This run uses the ASAP7 PDK with modified .lib files. The gates' delay, capacitance and power values were changed, so the results differ from those of the original ASAP7. The other PDK files (.lef, .gds, wire RC) are unchanged.

### src/rtl/fir_pkg.sv
// Shared FIR definitions: sample widths, serializer state encoding and the
// round/shift/saturate conversion used on each filter result.
package fir_pkg;

  localparam int unsigned IN_SAMPLE_WIDTH  = 16;
  localparam int unsigned OUT_SAMPLE_WIDTH = 32;
  localparam int unsigned WIDE_WIDTH       = OUT_SAMPLE_WIDTH + 1;

  localparam logic signed [WIDE_WIDTH-1:0] SAT_MAX = WIDE_WIDTH'(32767);
  localparam logic signed [WIDE_WIDTH-1:0] SAT_MIN = WIDE_WIDTH'(-32768);

  typedef enum logic {IDLE, SHIFTING} state_t;

  typedef struct packed {
    logic [IN_SAMPLE_WIDTH-1:0] sample;
    logic                       saturated;
  } convResult_t;

  // Half-up rounding, arithmetic shift and clamp to 16 bits, done in 33 bits
  // so the rounding add on a full-scale positive result cannot wrap.
  function automatic convResult_t roundShiftSat(
    input logic [OUT_SAMPLE_WIDTH-1:0] result,
    input int unsigned                 shift
  );
    logic signed [WIDE_WIDTH-1:0] wide;
    convResult_t                  conv;
    wide = $signed({result[OUT_SAMPLE_WIDTH-1], result});
    if (shift > 0) begin
      wide = wide + $signed(WIDE_WIDTH'(1) << (shift - 1));
    end
    wide = wide >>> shift;
    conv.saturated = 1'b0;
    if (wide > SAT_MAX) begin
      conv.sample    = IN_SAMPLE_WIDTH'(16'h7FFF);
      conv.saturated = 1'b1;
    end else if (wide < SAT_MIN) begin
      conv.sample    = IN_SAMPLE_WIDTH'(16'h8000);
      conv.saturated = 1'b1;
    end else begin
      conv.sample = wide[IN_SAMPLE_WIDTH-1:0];
    end
    return conv;
  endfunction

endpackage

### src/rtl/fir_frame_fifo.sv
// Synchronous frame FIFO; a push into a full FIFO is still taken when a pop
// frees the slot on the same edge.
module fir_frame_fifo #(
  parameter int unsigned WIDTH = 64,
  parameter int unsigned DEPTH = 2
) (
  input  logic                     clkIn,
  input  logic                     nResetIn,
  input  logic                     push,
  input  logic                     pop,
  input  logic [WIDTH-1:0]         pushData,
  output logic [WIDTH-1:0]         popData,
  output logic                     full,
  output logic                     empty,
  output logic [$clog2(DEPTH):0]   count
);

  localparam int unsigned PTR_W = $clog2(DEPTH);
  localparam int unsigned CNT_W = PTR_W + 1;

  logic [WIDTH-1:0] mem [DEPTH];
  logic [PTR_W-1:0] wrPtr;
  logic [PTR_W-1:0] rdPtr;
  logic             wrEn;
  logic             rdEn;

  assign full    = (count == CNT_W'(DEPTH));
  assign empty   = (count == '0);
  assign rdEn    = pop && !empty;
  assign wrEn    = push && (!full || rdEn);
  assign popData = mem[rdPtr];

  // Pointers wrap naturally because DEPTH is a power of two.
  always_ff @(posedge clkIn or negedge nResetIn) begin
    if (!nResetIn) begin
      wrPtr <= '0;
      rdPtr <= '0;
      count <= '0;
    end else begin
      if (wrEn) wrPtr <= wrPtr + PTR_W'(1);
      if (rdEn) rdPtr <= rdPtr + PTR_W'(1);
      count <= count + CNT_W'(wrEn) - CNT_W'(rdEn);
    end
  end

  always_ff @(posedge clkIn) begin
    if (wrEn) mem[wrPtr] <= pushData;
  end

endmodule

### src/rtl/fir_result_serializer.sv
// Converts each finished FIR frame to 16-bit samples, buffers whole frames and
// streams them out MSB slice first over a valid/ready handshake.
module fir_result_serializer
  import fir_pkg::*;
#(
  parameter int unsigned SAMPLES_NUM = 4,
  parameter int unsigned SHIFT       = 15,
  parameter int unsigned FIFO_DEPTH  = 2
) (
  input  logic                                clkIn,
  input  logic                                nResetIn,
  input  logic                                doneIn,
  input  logic [OUT_SAMPLE_WIDTH*SAMPLES_NUM-1:0] dataIn,
  output logic                                frameReadyOut,
  output logic [IN_SAMPLE_WIDTH-1:0]          sampleOut,
  output logic                                sampleValidOut,
  input  logic                                sampleReadyIn,
  output logic                                overflowOut,
  output logic                                saturateOut
);

  localparam int unsigned FRAME_W  = IN_SAMPLE_WIDTH * SAMPLES_NUM;
  localparam int unsigned IDX_W    = (SAMPLES_NUM > 1) ? $clog2(SAMPLES_NUM) : 1;
  localparam logic [IDX_W-1:0] LAST_IDX = IDX_W'(SAMPLES_NUM - 1);

  logic [FRAME_W-1:0]          frameData;
  logic [SAMPLES_NUM-1:0]      satVec;
  logic [FRAME_W-1:0]          popData;
  logic                        fifoFull;
  logic                        fifoEmpty;
  logic [$clog2(FIFO_DEPTH):0] fifoCount;
  logic                        fifoPop;
  logic                        pushAccepted;

  state_t             state, stateNext;
  logic [IDX_W-1:0]   index, indexNext;
  logic [FRAME_W-1:0] shiftReg, shiftNext;
  logic               validNext;

  for (genvar k = 0; k < SAMPLES_NUM; k++) begin : gConv
    convResult_t conv;
    assign conv = roundShiftSat(dataIn[OUT_SAMPLE_WIDTH*k +: OUT_SAMPLE_WIDTH], SHIFT);
    assign frameData[IN_SAMPLE_WIDTH*k +: IN_SAMPLE_WIDTH] = conv.sample;
    assign satVec[k] = conv.saturated;
  end

  fir_frame_fifo #(
    .WIDTH (FRAME_W),
    .DEPTH (FIFO_DEPTH)
  ) uFifo (
    .clkIn    (clkIn),
    .nResetIn (nResetIn),
    .push     (doneIn),
    .pop      (fifoPop),
    .pushData (frameData),
    .popData  (popData),
    .full     (fifoFull),
    .empty    (fifoEmpty),
    .count    (fifoCount)
  );

  assign pushAccepted  = doneIn && (!fifoFull || fifoPop);
  assign frameReadyOut = (fifoCount < ($clog2(FIFO_DEPTH) + 1)'(FIFO_DEPTH));
  assign sampleOut     = shiftReg[FRAME_W-1 -: IN_SAMPLE_WIDTH];

  always_ff @(posedge clkIn or negedge nResetIn) begin
    if (!nResetIn) begin
      state          <= IDLE;
      index          <= '0;
      shiftReg       <= '0;
      sampleValidOut <= 1'b0;
    end else begin
      state          <= stateNext;
      index          <= indexNext;
      shiftReg       <= shiftNext;
      sampleValidOut <= validNext;
    end
  end

  // Next-state: load on pop, advance on handshake, reload without a bubble.
  always_comb begin
    stateNext = state;
    indexNext = index;
    shiftNext = shiftReg;
    validNext = sampleValidOut;
    fifoPop   = 1'b0;
    case (state)
      IDLE: begin
        if (!fifoEmpty) begin
          fifoPop   = 1'b1;
          shiftNext = popData;
          indexNext = '0;
          validNext = 1'b1;
          stateNext = SHIFTING;
        end
      end
      SHIFTING: begin
        if (sampleValidOut && sampleReadyIn) begin
          if (index == LAST_IDX) begin
            if (!fifoEmpty) begin
              fifoPop   = 1'b1;
              shiftNext = popData;
              indexNext = '0;
            end else begin
              validNext = 1'b0;
              stateNext = IDLE;
            end
          end else begin
            shiftNext = shiftReg << IN_SAMPLE_WIDTH;
            indexNext = index + IDX_W'(1);
          end
        end
      end
      default: begin
        stateNext = IDLE;
        validNext = 1'b0;
      end
    endcase
  end

  // Sticky status, cleared only by reset.
  always_ff @(posedge clkIn or negedge nResetIn) begin
    if (!nResetIn) begin
      overflowOut <= 1'b0;
      saturateOut <= 1'b0;
    end else begin
      if (doneIn && !pushAccepted) overflowOut <= 1'b1;
      if (pushAccepted && (|satVec)) saturateOut <= 1'b1;
    end
  end

endmodule

### config.mk
export PLATFORM = asap7
export DESIGN_NAME = fir_result_serializer
export DESIGN_NICKNAME = d
export VERILOG_FILES = /design/src/rtl/fir_pkg.sv /design/src/rtl/fir_frame_fifo.sv /design/src/rtl/fir_result_serializer.sv
export SDC_FILE = /design/constraint.sdc
export NUM_CORES = 1
export LEC_CHECK = 0
export BUFFER_PORTS_ARGS = -buffer_cell BUFx2_ASAP7_75t_R
export CAP_MARGIN = 10
export CORE_ASPECT_RATIO = 1.25
export CORE_MARGIN = 2
export CORE_UTILIZATION = 54
export CORNER = WC
export CTS_BUF_LIST = BUFx4_ASAP7_75t_R BUFx8_ASAP7_75t_R
export DETAILED_ROUTE_END_ITERATION = 6
export PLACE_DENSITY_LB_ADDON = 0.05
export SLEW_MARGIN = 20
export SYNTH_ARGS = -nofsm -noshare
export SYNTH_HDL_FRONTEND = slang
export SYNTH_SLANG_ARGS = --single-unit
export WC_NLDM_LIB_FILES = /design/modified/asap7sc7p5t_AO_RVT_SS_nldm_211120.lib /design/modified/asap7sc7p5t_INVBUF_RVT_SS_nldm_220122.lib /design/modified/asap7sc7p5t_OA_RVT_SS_nldm_211120.lib /design/modified/asap7sc7p5t_SIMPLE_RVT_SS_nldm_211120.lib /design/modified/asap7sc7p5t_SEQ_RVT_SS_nldm_220123.lib
### constraint.sdc
# times in ps, capacitances in fF
create_clock -name clkIn -period 438 [get_ports clkIn]
set_input_delay 87.6 -clock clkIn [delete_from_list [all_inputs] [get_ports clkIn]]
set_output_delay 87.6 -clock clkIn [all_outputs]
set_load 1 [all_outputs]
### asap7_excerpts/config.mk
# Excerpt of asap7/config.mk
# A value set with ?= is a default, which the design's own settings replace.
export DONT_USE_CELLS          = *x1p*_ASAP7* *xp*_ASAP7*
export DONT_USE_CELLS          += SDF* ICG*
export PLACE_DENSITY ?= 0.60
export MIN_ROUTING_LAYER       ?= M2
export MIN_CLK_ROUTING_LAYER   ?= M4
export MAX_ROUTING_LAYER       ?= M7
### asap7_excerpts/tech.lef
# Excerpt of asap7/lef/asap7_tech_1x_201209.lef
LAYER M2
  TYPE ROUTING ;
  DIRECTION HORIZONTAL ;
  WIDTH 0.018 ;
  PITCH 0.045 0.036 ;
END M2
LAYER M3
  TYPE ROUTING ;
  DIRECTION VERTICAL ;
  PITCH 0.036 ;
  WIDTH 0.018 ;
END M3
LAYER M4
  TYPE ROUTING ;
  DIRECTION HORIZONTAL ;
  PITCH 0.048 ;
  WIDTH 0.024 ;
END M4
LAYER M5
  TYPE ROUTING ;
  DIRECTION VERTICAL ;
  PITCH 0.048 ;
  WIDTH 0.024 ;
END M5
LAYER M6
  TYPE ROUTING ;
  DIRECTION HORIZONTAL ;
  PITCH 0.064 ;
  WIDTH 0.032 ;
END M6
LAYER M7
  TYPE ROUTING ;
  DIRECTION VERTICAL ;
  PITCH 0.064 ;
  WIDTH 0.032 ;
  TYPE ROUTING ;
  DIRECTION VERTICAL ;
END M7
# Excerpt of asap7/lef/asap7sc7p5t_28_R_1x_220121a.lef
SITE asap7sc7p5t
  CLASS CORE ;
  SIZE 0.054 BY 0.270 ;
END asap7sc7p5t
### asap7_excerpts/setRC.tcl
# Excerpt of asap7/setRC.tcl
# kohm/um and fF/um, for estimates until the routed wires are extracted.
set_layer_rc -layer M2 -resistance 4.62311E-02 -capacitance 1.84542E-01
set_layer_rc -layer M3 -resistance 3.63251E-02 -capacitance 1.53955E-01
set_layer_rc -layer M4 -resistance 2.03083E-02 -capacitance 1.89434E-01
set_layer_rc -layer M5 -resistance 1.93005E-02 -capacitance 1.71593E-01
set_layer_rc -layer M6 -resistance 1.18619E-02 -capacitance 1.76146E-01
set_layer_rc -layer M7 -resistance 1.25311E-02 -capacitance 1.47030E-01
set_wire_rc -signal -resistance 3.23151E-02 -capacitance 1.73323E-01
set_wire_rc -clock -resistance 5.13971E-02 -capacitance 1.44549E-01
### asap7_excerpts/modified/cells.lib
/* modified .lib: these are not the original PDK's values */
/* An excerpt, not the whole library; the values are the modified ones that the flow read. Cells:
   for some kinds of gate, the type with the most instances after synthesis (run 1). It also covers
   part of the worst setup path after synthesis (run 1). Delay tables are given for some arcs of
   that path, cut to the rows and columns near its slews and loads. Of an arc's conditions, only
   those that set its delay on the path are kept. The other tables are samples, cut to their first
   index points. All files have the units and conditions of the first. Everything else is left out.
   */
/* /design/modified/asap7sc7p5t_AO_RVT_SS_nldm_211120.lib (modified) */
library (asap7sc7p5t_AO_RVT_SS_nldm_211120) {
  delay_model : table_lookup;
  capacitive_load_unit (1,ff);
  leakage_power_unit : "1pW";
  time_unit : "1ps";
  voltage_unit : "1V";
  nom_voltage : 0.63;
  lu_table_template (delay_template_7x7_x1) {
    variable_1 : input_net_transition;
    variable_2 : total_output_net_capacitance;
  }
  power_lut_template (power_template_7x7_x1) {
    variable_1 : input_transition_time;
    variable_2 : total_output_net_capacitance;
  }
  cell (AO21x1_ASAP7_75t_R) {
    area : 0.08748;
    leakage_power () {
      value : 4244.22;
    }
    pin (Y) {
      direction : output;
      function : "(A1 * A2) + (B)";
      timing () {
        related_pin : "A2";
        timing_sense : positive_unate;
        timing_type : combinational;
        cell_rise (delay_template_7x7_x1) {
          index_1 ("10, 20, 40");
          index_2 ("0.72, 1.44");
          values ( \
            "15.8286, 19.012", \
            "17.8269, 21.0036", \
            "21.2284, 24.4345" \
          );
        }
      }
      internal_power () {
        related_pin : "B";
        when : "(!A1 * !A2)";
        rise_power (power_template_7x7_x1) {
          index_1 ("5, 10, 20");
          index_2 ("0.72, 1.44, 2.88");
          values ( \
            "0.0866958, 0.0895398, 0.0917133", \
            "0.0841845, 0.0871386, 0.0895174", \
            "0.0795672, 0.082181, 0.0851406" \
          );
        }
      }
    }
    pin (A1) {
      direction : input;
      capacitance : 0.401315;
      rise_capacitance : 0.401315;
      fall_capacitance : 0.395507;
    }
    pin (A2) {
      direction : input;
      capacitance : 0.412037;
      rise_capacitance : 0.411851;
      fall_capacitance : 0.412037;
    }
    pin (B) {
      direction : input;
      capacitance : 0.41273;
      rise_capacitance : 0.409766;
      fall_capacitance : 0.41273;
    }
  }
}
/* /design/modified/asap7sc7p5t_INVBUF_RVT_SS_nldm_220122.lib (modified) */
library (asap7sc7p5t_INVBUF_RVT_SS_nldm_211120) {
  lu_table_template (delay_template_7x7_x1) {
    variable_1 : input_net_transition;
    variable_2 : total_output_net_capacitance;
  }
  cell (BUFx2_ASAP7_75t_R) {
    area : 0.0729;
    leakage_power () {
      value : 2659.12;
    }
    pin (Y) {
      direction : output;
      function : "A";
    }
    pin (A) {
      direction : input;
      capacitance : 0.369745;
      rise_capacitance : 0.369745;
      fall_capacitance : 0.369654;
    }
  }
  cell (BUFx6f_ASAP7_75t_R) {
    area : 0.1458;
    pin (Y) {
      direction : output;
      function : "A";
      timing () {
        related_pin : "A";
        timing_sense : positive_unate;
        timing_type : combinational;
        cell_rise (delay_template_7x7_x1) {
          index_1 ("10, 20");
          index_2 ("2.88, 5.76, 11.52");
          values ( \
            "21.0893, 24.7104, 30.975", \
            "24.5249, 28.0557, 34.3195" \
          );
        }
      }
    }
    pin (A) {
      direction : input;
      capacitance : 0.817045;
      rise_capacitance : 0.817045;
      fall_capacitance : 0.816155;
    }
  }
  cell (INVx1_ASAP7_75t_R) {
    area : 0.04374;
    leakage_power () {
      value : 919.305;
    }
    pin (Y) {
      direction : output;
      function : "!A";
      timing () {
        related_pin : "A";
        timing_sense : negative_unate;
        timing_type : combinational;
        cell_rise (delay_template_7x7_x1) {
          index_1 ("5, 10, 20");
          index_2 ("0.72, 1.44");
          values ( \
            "6.45842, 9.50515", \
            "7.60858, 10.6763", \
            "9.8865, 13.0187" \
          );
        }
      }
    }
    pin (A) {
      direction : input;
      capacitance : 0.422499;
      rise_capacitance : 0.422499;
      fall_capacitance : 0.422022;
    }
  }
}
/* /design/modified/asap7sc7p5t_OA_RVT_SS_nldm_211120.lib (modified) */
library (asap7sc7p5t_OA_RVT_SS_nldm_211120) {
  lu_table_template (delay_template_7x7_x1) {
    variable_1 : input_net_transition;
    variable_2 : total_output_net_capacitance;
  }
  power_lut_template (power_template_7x7_x1) {
    variable_1 : input_transition_time;
    variable_2 : total_output_net_capacitance;
  }
  cell (OA21x2_ASAP7_75t_R) {
    area : 0.10206;
    leakage_power () {
      value : 3518.91;
    }
    pin (Y) {
      direction : output;
      function : "(A1 * B) + (A2 * B)";
      internal_power () {
        related_pin : "B";
        when : "(!A1 * A2)";
        rise_power (power_template_7x7_x1) {
          index_1 ("5, 10, 20");
          index_2 ("1.44, 2.88, 5.76");
          values ( \
            "0.169314, 0.176752, 0.183682", \
            "0.166945, 0.174121, 0.18117", \
            "0.162944, 0.169442, 0.176482" \
          );
        }
      }
    }
    pin (A1) {
      direction : input;
      capacitance : 0.507875;
      rise_capacitance : 0.503248;
      fall_capacitance : 0.507875;
    }
    pin (A2) {
      direction : input;
      capacitance : 0.537495;
      rise_capacitance : 0.537495;
      fall_capacitance : 0.536724;
    }
    pin (B) {
      direction : input;
      capacitance : 0.526292;
      rise_capacitance : 0.526292;
      fall_capacitance : 0.520292;
    }
  }
  cell (OAI21x1_ASAP7_75t_R) {
    area : 0.11664;
    pin (Y) {
      direction : output;
      function : "(!A1 * !A2) + (!B)";
      timing () {
        related_pin : "B";
        timing_sense : negative_unate;
        timing_type : combinational;
        when : "(!A1 * A2)";
        cell_rise (delay_template_7x7_x1) {
          index_1 ("10, 20");
          index_2 ("0.72, 1.44, 2.88");
          values ( \
            "6.2013, 7.71547, 10.7095", \
            "8.13874, 9.98107, 12.9635" \
          );
        }
      }
    }
    pin (A1) {
      direction : input;
      capacitance : 1.01796;
      rise_capacitance : 1.01796;
      fall_capacitance : 1.0083;
    }
    pin (A2) {
      direction : input;
      capacitance : 0.865623;
      rise_capacitance : 0.865623;
      fall_capacitance : 0.863774;
    }
    pin (B) {
      direction : input;
      capacitance : 1.15588;
      rise_capacitance : 1.15497;
      fall_capacitance : 1.15588;
    }
  }
}
/* /design/modified/asap7sc7p5t_SIMPLE_RVT_SS_nldm_211120.lib (modified) */
library (asap7sc7p5t_SIMPLE_RVT_SS_nldm_211120) {
  lu_table_template (delay_template_7x7_x1) {
    variable_1 : input_net_transition;
    variable_2 : total_output_net_capacitance;
  }
  cell (AND2x2_ASAP7_75t_R) {
    area : 0.08748;
    leakage_power () {
      value : 5104.12;
    }
    pin (Y) {
      direction : output;
      function : "(A * B)";
    }
    pin (A) {
      direction : input;
      capacitance : 0.474346;
      rise_capacitance : 0.474346;
      fall_capacitance : 0.463383;
    }
    pin (B) {
      direction : input;
      capacitance : 0.519811;
      rise_capacitance : 0.519281;
      fall_capacitance : 0.519811;
    }
  }
  cell (AND5x2_ASAP7_75t_R) {
    area : 0.2916;
    pin (Y) {
      direction : output;
      function : "(A * B * C * D * E)";
      timing () {
        related_pin : "E";
        timing_sense : positive_unate;
        timing_type : combinational;
        cell_rise (delay_template_7x7_x1) {
          index_1 ("5, 10");
          index_2 ("5.76, 11.52");
          values ( \
            "57.2968, 73.4352", \
            "58.4583, 74.5494" \
          );
        }
      }
    }
    pin (A) {
      direction : input;
      capacitance : 0.986663;
      rise_capacitance : 0.983924;
      fall_capacitance : 0.986663;
    }
    pin (B) {
      direction : input;
      capacitance : 0.938209;
      rise_capacitance : 0.938209;
      fall_capacitance : 0.905481;
    }
    pin (C) {
      direction : input;
      capacitance : 0.967054;
      rise_capacitance : 0.967054;
      fall_capacitance : 0.933651;
    }
    pin (D) {
      direction : input;
      capacitance : 0.934904;
      rise_capacitance : 0.934904;
      fall_capacitance : 0.89375;
    }
    pin (E) {
      direction : input;
      capacitance : 0.920154;
      rise_capacitance : 0.920154;
      fall_capacitance : 0.880007;
    }
  }
  cell (MAJx2_ASAP7_75t_R) {
    area : 0.13122;
    leakage_power () {
      value : 4816.26;
    }
    pin (Y) {
      direction : output;
      function : "(A * B) + (A * C) + (B * C)";
      timing () {
        related_pin : "A";
        timing_sense : positive_unate;
        timing_type : combinational;
        cell_rise (delay_template_7x7_x1) {
          index_1 ("5, 10, 20");
          index_2 ("1.44, 2.88");
          values ( \
            "32.9784, 39.1035", \
            "34.5648, 40.6728", \
            "37.8898, 43.9844" \
          );
        }
      }
    }
    pin (A) {
      direction : input;
      capacitance : 0.561439;
      rise_capacitance : 0.56115;
      fall_capacitance : 0.561439;
    }
    pin (B) {
      direction : input;
      capacitance : 1.05669;
      rise_capacitance : 1.04821;
      fall_capacitance : 1.05669;
    }
    pin (C) {
      direction : input;
      capacitance : 0.891447;
      rise_capacitance : 0.891447;
      fall_capacitance : 0.889723;
    }
  }
  cell (NAND2x1_ASAP7_75t_R) {
    area : 0.08748;
    leakage_power () {
      value : 1560.45;
    }
    pin (Y) {
      direction : output;
      function : "(!A) + (!B)";
      timing () {
        related_pin : "A";
        timing_sense : negative_unate;
        timing_type : combinational;
        cell_rise (delay_template_7x7_x1) {
          index_1 ("5, 10, 20");
          index_2 ("0.72, 1.44, 2.88");
          values ( \
            "11.0202, 14.5146, 21.3561", \
            "12.2307, 15.7551, 22.625", \
            "14.8352, 18.3382, 25.2083" \
          );
        }
      }
    }
    pin (A) {
      direction : input;
      capacitance : 0.943397;
      rise_capacitance : 0.943397;
      fall_capacitance : 0.910268;
    }
    pin (B) {
      direction : input;
      capacitance : 0.942933;
      rise_capacitance : 0.942839;
      fall_capacitance : 0.942933;
    }
  }
  cell (NOR2x1_ASAP7_75t_R) {
    area : 0.08748;
    leakage_power () {
      value : 3570.68;
    }
    pin (Y) {
      direction : output;
      function : "(!A * !B)";
      timing () {
        related_pin : "A";
        timing_sense : negative_unate;
        timing_type : combinational;
        cell_rise (delay_template_7x7_x1) {
          index_1 ("5, 10, 20");
          index_2 ("0.72, 1.44");
          values ( \
            "11.1558, 14.8758", \
            "12.4614, 16.2091", \
            "14.7218, 18.4974" \
          );
        }
      }
    }
    pin (A) {
      direction : input;
      capacitance : 1.03423;
      rise_capacitance : 1.0044;
      fall_capacitance : 1.03423;
    }
    pin (B) {
      direction : input;
      capacitance : 1.05122;
      rise_capacitance : 1.05122;
      fall_capacitance : 1.04932;
    }
  }
  cell (OR2x2_ASAP7_75t_R) {
    area : 0.08748;
    leakage_power () {
      value : 2831.04;
    }
    pin (Y) {
      direction : output;
      function : "(A) + (B)";
      timing () {
        related_pin : "B";
        timing_sense : positive_unate;
        timing_type : combinational;
        cell_fall (delay_template_7x7_x1) {
          index_1 ("20, 40");
          index_2 ("1.44, 2.88, 5.76");
          values ( \
            "39.1828, 44.4695, 53.167", \
            "45.4866, 50.7314, 59.3828" \
          );
        }
      }
    }
    pin (A) {
      direction : input;
      capacitance : 0.41154;
      rise_capacitance : 0.404239;
      fall_capacitance : 0.41154;
    }
    pin (B) {
      direction : input;
      capacitance : 0.423534;
      rise_capacitance : 0.423534;
      fall_capacitance : 0.422659;
    }
  }
  cell (TIEHIx1_ASAP7_75t_R) {
    area : 0.04374;
    leakage_power () {
      value : 1.70407;
    }
    pin (H) {
      direction : output;
      function : "1";
    }
  }
  cell (XOR2x2_ASAP7_75t_R) {
    area : 0.16038;
    leakage_power () {
      value : 6056.42;
    }
    pin (Y) {
      direction : output;
      function : "(A * !B) + (!A * B)";
      timing () {
        related_pin : "A";
        timing_sense : positive_unate;
        timing_type : combinational;
        when : "!B";
        cell_rise (delay_template_7x7_x1) {
          index_1 ("5, 10");
          index_2 ("1.44, 2.88, 5.76");
          values ( \
            "25.5933, 30.3238, 38.4745", \
            "26.7218, 31.4422, 39.5871" \
          );
        }
      }
    }
    pin (A) {
      direction : input;
      capacitance : 0.720167;
      rise_capacitance : 0.665981;
      fall_capacitance : 0.720167;
    }
    pin (B) {
      direction : input;
      capacitance : 0.765983;
      rise_capacitance : 0.765983;
      fall_capacitance : 0.759179;
    }
  }
}
/* /design/modified/asap7sc7p5t_SEQ_RVT_SS_nldm_220123.lib (modified) */
library (asap7sc7p5t_SEQ_RVT_SS_nldm_220123) {
  lu_table_template (delay_template_7x7) {
    variable_1 : input_net_transition;
    variable_2 : total_output_net_capacitance;
  }
  power_lut_template (passive_power_template_7x1) {
    variable_1 : input_transition_time;
  }
  cell (DFFHQNx1_ASAP7_75t_R) {
    area : 0.2916;
    leakage_power () {
      value : 4029.75;
    }
    pin (QN) {
      direction : output;
      function : "IQN";
      timing () {
        related_pin : "CLK";
        timing_sense : non_unate;
        timing_type : rising_edge;
        cell_rise (delay_template_7x7) {
          index_1 ("5, 10, 20");
          index_2 ("0.72, 1.44, 2.88");
          values ( \
            "48.9144, 54.3396, 63.2232", \
            "50.1974, 55.6189, 64.5067", \
            "52.8103, 58.2284, 67.1128" \
          );
        }
      }
    }
    pin (CLK) {
      direction : input;
      capacitance : 0.334978;
      rise_capacitance : 0.334925;
      fall_capacitance : 0.334978;
      internal_power () {
        when : "(!D * !QN)";
        fall_power (passive_power_template_7x1) {
          index_1 ("5, 10");
          values ( \
            "0.451302, 0.449199" \
          );
        }
      }
    }
    pin (D) {
      direction : input;
      capacitance : 0.393545;
      rise_capacitance : 0.393545;
      fall_capacitance : 0.388993;
    }
    ff (IQN,IQNN) {
      clocked_on : "CLK";
      next_state : "!D";
    }
  }
}
(results with the modified .lib)
---- Use of the excerpt's cells after synthesis (run 1) ----
instances and area
  cell              number  area of all instances (sq um)
  AO21x1            207     18.108
  DFFHQNx1          128     37.325
  OA21x2            122     12.451
  BUFx2             105     7.654
  AND2x2            82      7.173
  NAND2x1           82      7.173
  NOR2x1            57      4.986
  INVx1             33      1.443
  XOR2x2            29      4.651
  OAI21x1           10      1.166
  BUFx6f            7       1.021
  OR2x2             5       0.437
  MAJx2             4       0.525
  AND5x2            2       0.583
  TIEHIx1           1       0.044
  other types (21)  308     57.081
  total             1182    161.823

---- Cell delays on the worst setup path before layout (run 1) ----
No wires, ideal clock.
start of the path
  path kind ............................... input port to flip-flop
  arrival at the input port ............... 87.6 ps
arcs
  cell     timing arc  edge in and out  slew at the input (ps)  load capacitance (fF)  arc delay (ps)
  AND5x2   E->Y        rise->rise       0.0                     4.55                   52.7
  AND3x4   B->Y        rise->rise       36.5                    4.44                   39.9
  AOI21x1  A1->Y       rise->fall       21.8                    5.64                   23.4
  OR2x2    B->Y        fall->fall       36.5                    0.82                   42.1
  BUFx6f   A->Y        fall->fall       14.9                    6.78                   29.5
  OAI21x1  B->Y        fall->rise       17.6                    0.81                   7.9
  AO21x1   A2->Y       rise->rise       14.9                    0.82                   17.2
  BUFx6f   A->Y        rise->rise       11.6                    0.39                   18.5
at the end point
  arrival time ............................ 318.9 ps
  data required time ...................... 419.1 ps
  setup slack ............................. 100.2 ps

(results with the modified .lib)
==> metrics.yaml, run 1 <==
status: "completed"
grt_overflow: 0
worst_pin_slew_ps: 190.4
core-area_sq_um: 295.0
p_leak_nw: 3361
startpoint_type: "flop"
clk_latency_ps: 124
hpwl_microns: 2243
syn_area_sq_um: 161.8
cts_tree: "built"
root_buffer: "BUFx4"
avgSynthCellArea_sq_um: 0.1369
synthArstFlopShare_pct: 36.63
n_antenna_cell: 0
pwr-share-comb_pct: 34.3
power_per_cell_area_nw_per_um2: 10050
register_area_sq_um: 65.38
via_per_inst: 7.132
fin_crit_sh_pct: 85.83
critPathArrivalTime_ps: 486
cp-end-kind: "flop"
place.gp.congestion: 0.5614
dr.first_iter.drc_count: 223
post-synth-top-count-cell: "AO21x1"
first_pass_iters: 4
numClockSinks: 202
die_w_microns: 19.48
cp.required_ps: 548
clkPwrFrac_pct: 22.7
die-area_sq_um: 455.0
ant_nets: 0
grt_pass1_wl_microns: 4858
synth_top_area_share_pct: 23.07
setup_violations: 0
yosysUniqueCellTypes: 36
wl_per_cell_microns: 2.195
hold_path_class: "in2reg"
drive_gt1_share_pct: 35.39
multiInputGateArea_sq_um: 82.79
finalMaxSlewViolations: 0
vias: 10140
hold_slack_ps: 10.07
num-nets-final: 1392
grt_max_degree: 57
slew_headroom_pct: 40.50
rows: 71
skew_ps: 7.598
rsz0062_at_grt: "false"
cts_buffers: 28
grt_pass1_vias: 9319
cap_violations: 0
clk_pin_slew_worst_paths_ps: 19
postSynthCellCount: 1182
num_io_pins: 152
ys_ff_latch: 202
fill_cells: 1641
routed_wl_microns: 3122
clock.fmax_mhz: 2660
numPortBuffers: 95
yosysTopAreaCell: "DFFHQNx1"
yosys_warnings: 1
path_class: "reg2reg"
path_max_fanout: 39
synth_seq_area_share_pct: 40.40
initial_core_util_pct: 54.85
grtUsageTotal_pct: 8.033
die_h_microns: 23.35
switchingPower_uw: 446.1
peakVddDrop_v: 0.004476
synthFlopType: "DFFHQNx1"
ys_top_cells_by_area: "DFFHQNx1 (23%), DFFASRHQNx1 (17%), AO21x1 (11%)"
area_growth_pct: 8.316
p_int_mw: 1.313
setup_tns_ps: 0
min_period_ps: 375.9
cts_buffer_depth: 3
route.detailed.drc: 0
seq_power_share_pct: 43.0
cts_max_level: 1
synth.top_cells.by_count: "AO21x1 (207), DFFHQNx1 (128), OA21x2 (122)"
p_sw_share_pct: 25.32
finalHoldViolCount: 0
[routing by layer]
| layer | track usage [%] | wire, microns |
|---|---|---|
| M2 | 17.27 | 1203 |
| M3 | 17.80 | 1617 |
| M4 | 1.956 | 206 |
| M5 | 1.711 | 95 |
| M6 | 0 | 0 |
| M7 | 0 | 0 |
[cells in the final DEF, fill, tap and decap left out]
cell type and n:
AO31x2 1, INVx1 34, BUFx4 11, OR3x1 5
AO21x1 207, OR2x2 5, MAJx2 4, AND4x2 2
OAI21x1 10, NOR2x1 57, AOI21x1 15, AO32x1 1
AND3x1 32, INVx2 6, AND5x1 8, AND4x1 12
XOR2x2 29, OA22x2 1, AOI22x1 2, TIEHIx1 74
AND2x4 3, BUFx6f 26, OA21x2 122, DFFHQNx1 128
BUFx8 33, AND3x4 1, OAI22x1 82, AND2x2 82
XNOR2x2 24, BUFx2 99, NAND2x1 82, NAND3x1 3
AO221x1 1, AND5x2 2, NOR2x2 2, DFFASRHQNx1 74
[kinds of logic (layout without fill, tap and decap cells)]
logic type                 Yosys count  after routing  synth area share, %
buffers and inverters              184            209                8.415
other                                1             74              0.02703
AOI/OAI and AO/OA                  442            442                28.65
and+or+nand+nor                    296            296                16.93
adders and majority gates            4              4               0.3244
xor gates and xnor gates            53             53                5.253
DFF                                202            202                40.40
[power groups by stage]
stage               registers (mW)  logic (mW)  clock network (mW)
detailed placement           0.769       0.605                   0
CTS                          0.758       0.607               0.402
finish                       0.758       0.605               0.400
global route                 0.766       0.634               0.419
floorplan                    0.759       0.631                   0
global placement             0.767       0.603                   0
[final timing paths]
path,slack [ps],endpoint,cells past startpoint,from
hold / removal,10,uFifo.mem[0][1],4,dataIn[16]
setup reg to reg,62,uFifo.mem[1][41],6,index[1]
setup / recovery,62,uFifo.mem[1][41],6,index[1]
max in group asynchronous,367,shiftReg[23],3,nResetIn
hold reg to reg,48,uFifo.mem[1][11],1,uFifo.mem[1][11]
min in group asynchronous,14,overflowOut,3,nResetIn
[layout make-up]
cell class | instances | area share, %
timing repair buffer | 125 | 6.280
tap | 142 | 2.362
sequential | 202 | 37.30
inverter | 34 | 0.8568
multi-input combinational | 795 | 47.23
clock inverter | 6 | 0.1913
tie | 74 | 1.847
clock buffer | 44 | 3.934
[through the flow]
step / util (%) / power [mW] / std cells / setup slack, ps / instance area (sq um)
2_1_floorplan: - / 1.389 / 1255 / 100.2 / 165.0
3_3_place_gp: 56.86 / 1.370 / 1368 / 53.04 / 167.8
3_5_place_dp: 56.86 / 1.373 / 1368 / 50.10 / 167.8
4_1_cts: 59.39 / 1.768 / 1421 / 68.24 / 175.2
5_1_grt: 59.41 / 1.818 / 1422 / 46.51 / 175.3
6_report: 59.41 / 1.762 / 1422 / 62.08 / 175.3
[critical path, stage by stage, from the launching register on]
cell         delay [ps]
DFFASRHQNx1          83
NOR2x2               26
AO31x2               23
OAI21x1              35
OR2x2                74
BUFx6f               65
OA21x2               33
[repair_timing]
| item | in CTS | in global routing |
|---|---|---|
| hold endpoints to repair | 7 | 2 |
| setup buffers | 0 | 0 |
| hold buffers | 3 | 1 |
| resized for setup | 0 | 0 |
[flip-flops by register name, indices dropped and copies added (netlist names), 2 cells and up]
| name | flops |
|---|---|
| index | 2 |
| shiftReg | 64 |
| uFifo.count | 2 |
| uFifo.mem | 128 |
(Power assumes the default switching activity.)
==> inputs of run 2 (changes only) <==
--- a/config.mk
+++ b/config.mk
@@ -13,9 +13,12 @@
 export CORNER = WC
 export CTS_BUF_LIST = BUFx4_ASAP7_75t_R BUFx8_ASAP7_75t_R
 export DETAILED_ROUTE_END_ITERATION = 6
+export GPL_TIMING_DRIVEN = 0
 export PLACE_DENSITY_LB_ADDON = 0.05
 export SLEW_MARGIN = 20
 export SYNTH_ARGS = -nofsm -noshare
 export SYNTH_HDL_FRONTEND = slang
+export SYNTH_HIERARCHICAL = 1
+export SYNTH_MINIMUM_KEEP_SIZE = 0
 export SYNTH_SLANG_ARGS = --single-unit
 export WC_NLDM_LIB_FILES = /design/modified/asap7sc7p5t_AO_RVT_SS_nldm_211120.lib /design/modified/asap7sc7p5t_INVBUF_RVT_SS_nldm_220122.lib /design/modified/asap7sc7p5t_OA_RVT_SS_nldm_211120.lib /design/modified/asap7sc7p5t_SIMPLE_RVT_SS_nldm_211120.lib /design/modified/asap7sc7p5t_SEQ_RVT_SS_nldm_220123.lib
(results with the modified .lib)
==> run 2 against run 1 <==
  * Worst hold slack worse by 0.55 ps
  * Critical path type unchanged
  * Synthesized cell count grew 16%
  * Clock skew is 0.69 ps higher
  * Flip-flop and latch count stayed put
  * Clock-buffer cell count down 5
  * First-iteration DRC count up 31%
  * Final cell count up 23%
  * Clock power shrank 5.5%
==> metrics.yaml, run 2 <==
hold_end: "uFifo/mem[0][47]"
final_common_cell: "BUFx2"
hold_path_class: "in2reg"
pwr-share-comb_pct: 44.1
die-area_sq_um: 486.1
rows: 74
dpl_cell_area_sq_um: 190.6
grt-busiest-layer: "M2"
largest-register: "uFifo/mem"
hpwl_microns: 2696
path_max_fanout: 10
cp.required_ps: 545
drive_gt1_share_pct: 39.08
vias: 11740
p_leak_nw: 3705
worstHoldPathCells: 3
fin_crit_sh_pct: 96.48
clk_pin_slew_worst_paths_ps: 20
route.detailed.drc: 0
cts_buffers: 28
use_m2_pct: 19.41
via_per_inst: 6.742
largest_register_ffs: 128
ys_top_cells_by_area: "DFFHQNx1 (21%), DFFASRHQNx1 (16%), OA21x2 (8.0%)"
worst_pin_slew_ps: 107.4
use_m3_pct: 18.17
total_power_mw: 1.981
synth.top_cells.by_count: "BUFx2 (170), INVx1 (167), NAND2x1 (154)"
stdcell_count: 1742
cts_tree: "built"
m2_length_microns: 1400
critPathArrivalTime_ps: 530
num_io_pins: 152
area_growth_pct: 12.60
p_int_mw: 1.491
grtUsagem4_pct: 1.719
grt_pass1_vias: 11110
routed_wl_microns: 3575
postSynthCellCount: 1372
core-area_sq_um: 320.4
worst_r2r_endpoint: "uFifo/mem[0][25]"
wl_per_cell_microns: 2.052
worst-r2r-cell-count: 10
numPortBuffers: 95
finalHoldViolCount: 0
n_antenna_cell: 0
status: "completed"
die_h_microns: 24.16
dr.first_iter.drc_count: 293
cts_buffer_depth: 3
yosys_warnings: 33
clock.fmax_mhz: 2366
final.setup.worst_slack_ps: 15.40
syn_area_sq_um: 175.5
first_pass_iters: 5
path_class: "reg2reg"
cap_violations: 0
cts_max_level: 1
yosysUniqueCellTypes: 41
register_area_sq_um: 65.38
p_sw_share_pct: 24.55
avgSynthCellArea_sq_um: 0.1279
wl_m3_microns: 1771
seq_power_share_pct: 36.8
setup_violations: 0
grt_pass1_wl_microns: 5588
synth_top_area_share_pct: 21.27
reg.largest.list: "uFifo/mem (128), shiftReg (64)"
rsz0062_at_grt: "false"
die_w_microns: 20.13
grtUsageTotal_pct: 8.662
min-delay-start: "dataIn[94]"
fill_cells: 1854
post-synth-top-count-cell: "BUFx2"
clk_latency_ps: 125
synthArstFlopShare_pct: 36.63
multiInputGateArea_sq_um: 79.30
peakVddDrop_v: 0.006193
root_buffer: "BUFx4"
synthFlopType: "DFFHQNx1"
grt_overflow: 0
ant_nets: 0
skew_ps: 8.292
synth_seq_area_share_pct: 37.25
rrSetupSlack_ps: 15
initial_core_util_pct: 54.77
grt_max_degree: 33
hold_slack_ps: 9.521
stdcell_area_sq_um: 197.6
final_cell_mix: "BUFx2 (265), INVx1 (169), NAND2x1 (154)"
cp-end-kind: "flop"
place.gp.congestion: 0.6003
num-nets-final: 1706
clkPwrFrac_pct: 19.1
slew_headroom_pct: 66.44
dp.cells: 1689
switchingPower_uw: 486.3
numClockSinks: 202
cts_setup_buffers: 0
power_per_cell_area_nw_per_um2: 10020
r2r_start: "state"
startpoint_type: "flop"
wl_m4_microns: 240
finalMaxSlewViolations: 0
pre_cts_ws_ps: -30.78
yosysTopAreaCell: "DFFHQNx1"
ys_ff_latch: 202
min_period_ps: 422.6
-- run 2: cell types whose count changed after synthesis, moves of 55 or more --
cell	before	now
AND2x2	82	13
INVx1	33	167
NAND2x1	82	154
AO21x1	207	136
AND3x1	32	89
OAI22x1	82	1
BUFx2	105	170
NOR2x1	57	2
-- run 2: logic make-up after synthesis --
kind of cell	count (synthesis)	synth area share [%]
and+or+nand+nor	296	15.49
DFF	202	37.25
AOI/OAI and AO/OA	394	24.11
buffers and inverters	417	17.52
other	2	0.04984
xor gates and xnor gates	61	5.582
-- run 2: area by class of cell --
| class | count | share of cell area [%] |
|---|---|---|
| clock inverter | 11 | 0.3320 |
| buffer | 248 | 11.80 |
| tie | 74 | 1.638 |
| clock buffer | 39 | 3.121 |
| sequential | 202 | 33.08 |
| multi-input combinational | 751 | 40.13 |
| tap | 148 | 2.184 |
| inverter | 169 | 3.770 |
| timing repair buffer | 100 | 3.947 |
-- run 2: worst max-delay path by stage --
stage	startpoint	to	cells past startpoint
CTS	state	uFifo/mem[0][41]	10
detailed placement	dataIn[113]	uFifo/mem[1][52]	10
global route	state	uFifo/mem[0][25]	10
finish	state	uFifo/mem[0][25]	10
global placement	dataIn[113]	uFifo/mem[1][52]	10
floorplan	dataIn[82]	uFifo/mem[1][46]	10
-- run 2: timing repair --
item                                   CTS  global route
gates resized for setup                  0             2
endpoints found under the hold margin   11             1
hold buffers                             2             1
setup endpoints to repair                0            14
-- run 2: power by group through the flow --
stage | logic [mW] | clock network, mW | registers, mW
floorplan | 0.776 | 0 | 0.734
global placement | 0.866 | 0 | 0.740
detailed placement | 0.872 | 0 | 0.740
CTS | 0.877 | 0.381 | 0.729
global route | 0.914 | 0.398 | 0.736
finish | 0.875 | 0.378 | 0.729
-- run 2: routing by layer --
| layer | vias up | share of wire (%) |
|---|---|---|
| M2 | 6402 | 39 |
| M5 | 2 | 4.4 |
| M1 | 4729 | - |
| M7 | - | 0.14 |
| M3 | 501 | 50 |
| M4 | 108 | 6.7 |
| M6 | 2 | 0 |
-- run 2: through the flow --
| stage | TNS, ps | utilization (%) |
|---|---|---|
| 6_report | 0 | 61.68 |
| 5_1_grt | 0 | 61.68 |
| 4_1_cts | 0 | 61.64 |
| 3_5_place_dp | -379.6 | 59.47 |
| 3_3_place_gp | -331.9 | 59.26 |
| 2_1_floorplan | 0 | - |
-- run 2: worst max-delay path, cell delays in order, from the launching register on --
cell         delay (ps)
DFFASRHQNx1          76
INVx1                20
OA21x2               32
NOR2x1               17
AND2x2               33
INVx1                19
AO31x2               19
BUFx3                38
BUFx3                57
BUFx2                60
OA21x2               26
==> inputs of run 3 (changes only) <==
--- a/config.mk
+++ b/config.mk
@@ -12,8 +12,9 @@
 export CORE_UTILIZATION = 54
 export CORNER = WC
 export CTS_BUF_LIST = BUFx4_ASAP7_75t_R BUFx8_ASAP7_75t_R
+export CTS_CLUSTER_SIZE = 12
 export DETAILED_ROUTE_END_ITERATION = 6
-export GPL_TIMING_DRIVEN = 0
+export GPL_TIMING_DRIVEN = 1
 export PLACE_DENSITY_LB_ADDON = 0.05
 export SLEW_MARGIN = 20
 export SYNTH_ARGS = -nofsm -noshare
(results with the modified .lib)
==> run 3 against run 2 <==
  * Clock power is 8.5% higher
  * Register-to-register slack gained 30 ps
  * Global-route usage shrank 0.83 points
  * Cell area down 9.9%
  * Sequential share of layout area grew 3.6 points
  * Via count fell by 9.3%
  * First-iteration DRC count is 13% lower
  * Total power is 12% lower
  * Utilization down 6.1 points
  * Critical path depth decreased by 3
  * Final cell count down 13%
  * Combinational power decreased by 31%
  * Critical path type unchanged
==> metrics.yaml, run 3 (same netlist as run 2, synthesis figures left out) <==
status: "completed"
wl_per_cell_microns: 2.139
clk_latency_ps: 126
pre_cts_ws_ps: 31.04
largest_register_ffs: 128
wl_m3_microns: 1644
clk_pin_slew_worst_paths_ps: 18
worst_pin_slew_ps: 187.3
finalMaxSlewViolations: 0
via_per_inst: 6.999
initial_core_util_pct: 54.77
numClockSinks: 202
cp-end-kind: "flop"
setup_tns_ps: 0
cts_buffers: 29
critPathArrivalTime_ps: 500
largest-register: "uFifo/mem"
grt_overflow: 0
cap_violations: 0
p_leak_nw: 3173
reg.largest.list: "uFifo/mem (128), shiftReg (64)"
num-nets-final: 1484
root_buffer: "BUFx4"
cts_max_level: 1
die_h_microns: 24.16
hold_path_class: "in2async"
path_buf_inv: 1
place.gp.congestion: 0.5452
rows: 74
core-area_sq_um: 320.4
peakVddDrop_v: 0.004482
routed_wl_microns: 3255
grtUsageTotal_pct: 7.830
die-area_sq_um: 486.1
finalHoldViolCount: 0
min_period_ps: 392.4
grt_pass1_wl_microns: 5075
route.detailed.drc: 0
final_cell_mix: "INVx1 (167), NAND2x1 (154), OA21x2 (137)"
dr.first_iter.drc_count: 254
crit_chain: "AND2x2, NOR2x1, AND2x2, OR3x2, BUFx6f, AND3x1, AO21x1"
clock.fmax_mhz: 2549
numPortBuffers: 95
power_per_cell_area_nw_per_um2: 9819
cts_buffer_depth: 3
skew_ps: 8.088
grt_pass1_vias: 9852
path_max_fanout: 66
startpoint_type: "flop"
cp.required_ps: 545
fin_crit_sh_pct: 89.58
final_common_cell: "INVx1"
total_power_mw: 1.749
cpLargestDelayFamily: "simple AND/OR/NAND/NOR gates"
stdcell_area_sq_um: 178.1
cpMostUsedCell: "AND2x2"
vias: 10650
slew_headroom_pct: 41.48
cts_tree: "built"
grt_max_degree: 67
drive_gt1_share_pct: 29.55
n_antenna_cell: 0
area_growth_pct: 1.471
cpPeakStageDelay_ps: 88
cts_setup_buffers: 0
first_pass_iters: 4
wl_m4_microns: 206
num_io_pins: 152
setup_violations: 0
hpwl_microns: 2208
rsz0062_at_grt: "false"
ant_nets: 0
slowest_stage: "DFFASRHQNx1"
final.setup.worst_slack_ps: 45.62
dpl_cell_area_sq_um: 170.3
die_w_microns: 20.13
path_class: "reg2reg"
m2_length_microns: 1311
-- run 3: power by group --
| part | leakage [nW] | internal (mW) | switching, mW |
|---|---|---|---|
| registers | 776 | 0.659 | 0.0705 |
| logic | 2210 | 0.361 | 0.245 |
| clock network | 189 | 0.284 | 0.127 |
| total | 3170 | 1.30 | 0.442 |
-- run 3: per-stage QoR --
step	utilization [%]	instances	hold WS, ps
final	55.58	1522	8.842
after global routing	55.58	1522	5.280
after CTS	55.53	1520	2.174
after detailed placement	53.14	1464	51.58
after global placement	53.14	1464	51.16
after floorplan	-	1444	49.39
-- run 3: path summary, 6_finish.rpt --
path                                 from               end  slack (ps)  depth (start not counted)
setup / recovery           uFifo/count[0]  uFifo/mem[1][45]          46                          7
hold / removal                   nResetIn          index[0]           9                          1
setup reg to reg           uFifo/count[0]  uFifo/mem[1][45]          46                          7
hold reg to reg              shiftReg[26]      shiftReg[26]          52                          1
max in group asynchronous        nResetIn      shiftReg[15]         315                          2
min in group clkIn             dataIn[95]  uFifo/mem[0][47]          16                          4
-- run 3: area by class of cell --
cell class | instances | area, sq um
fillers | 1881 | 142.3
well taps | 148 | 4.316
inverters | 169 | 7.450
flip-flops and latches | 202 | 65.38
tie cells | 74 | 3.237
clock buffers | 49 | 7.188
repair buffers | 125 | 10.94
clock inverters | 4 | 0.2770
multi-input cells | 751 | 79.32
-- run 3: per-layer routing --
metal / GRT usage, % / part of all wire, %
M2: 17.49 / 40
M3: 16.73 / 51
M4: 1.790 / 6.3
M5: 1.808 / 2.9
M6: 0 / 0
M7: 0 / 0
-- run 3: timing repair --
item	CTS	global route
hold endpoints to repair	3	2
hold buffers	3	2
resized for setup	0	0
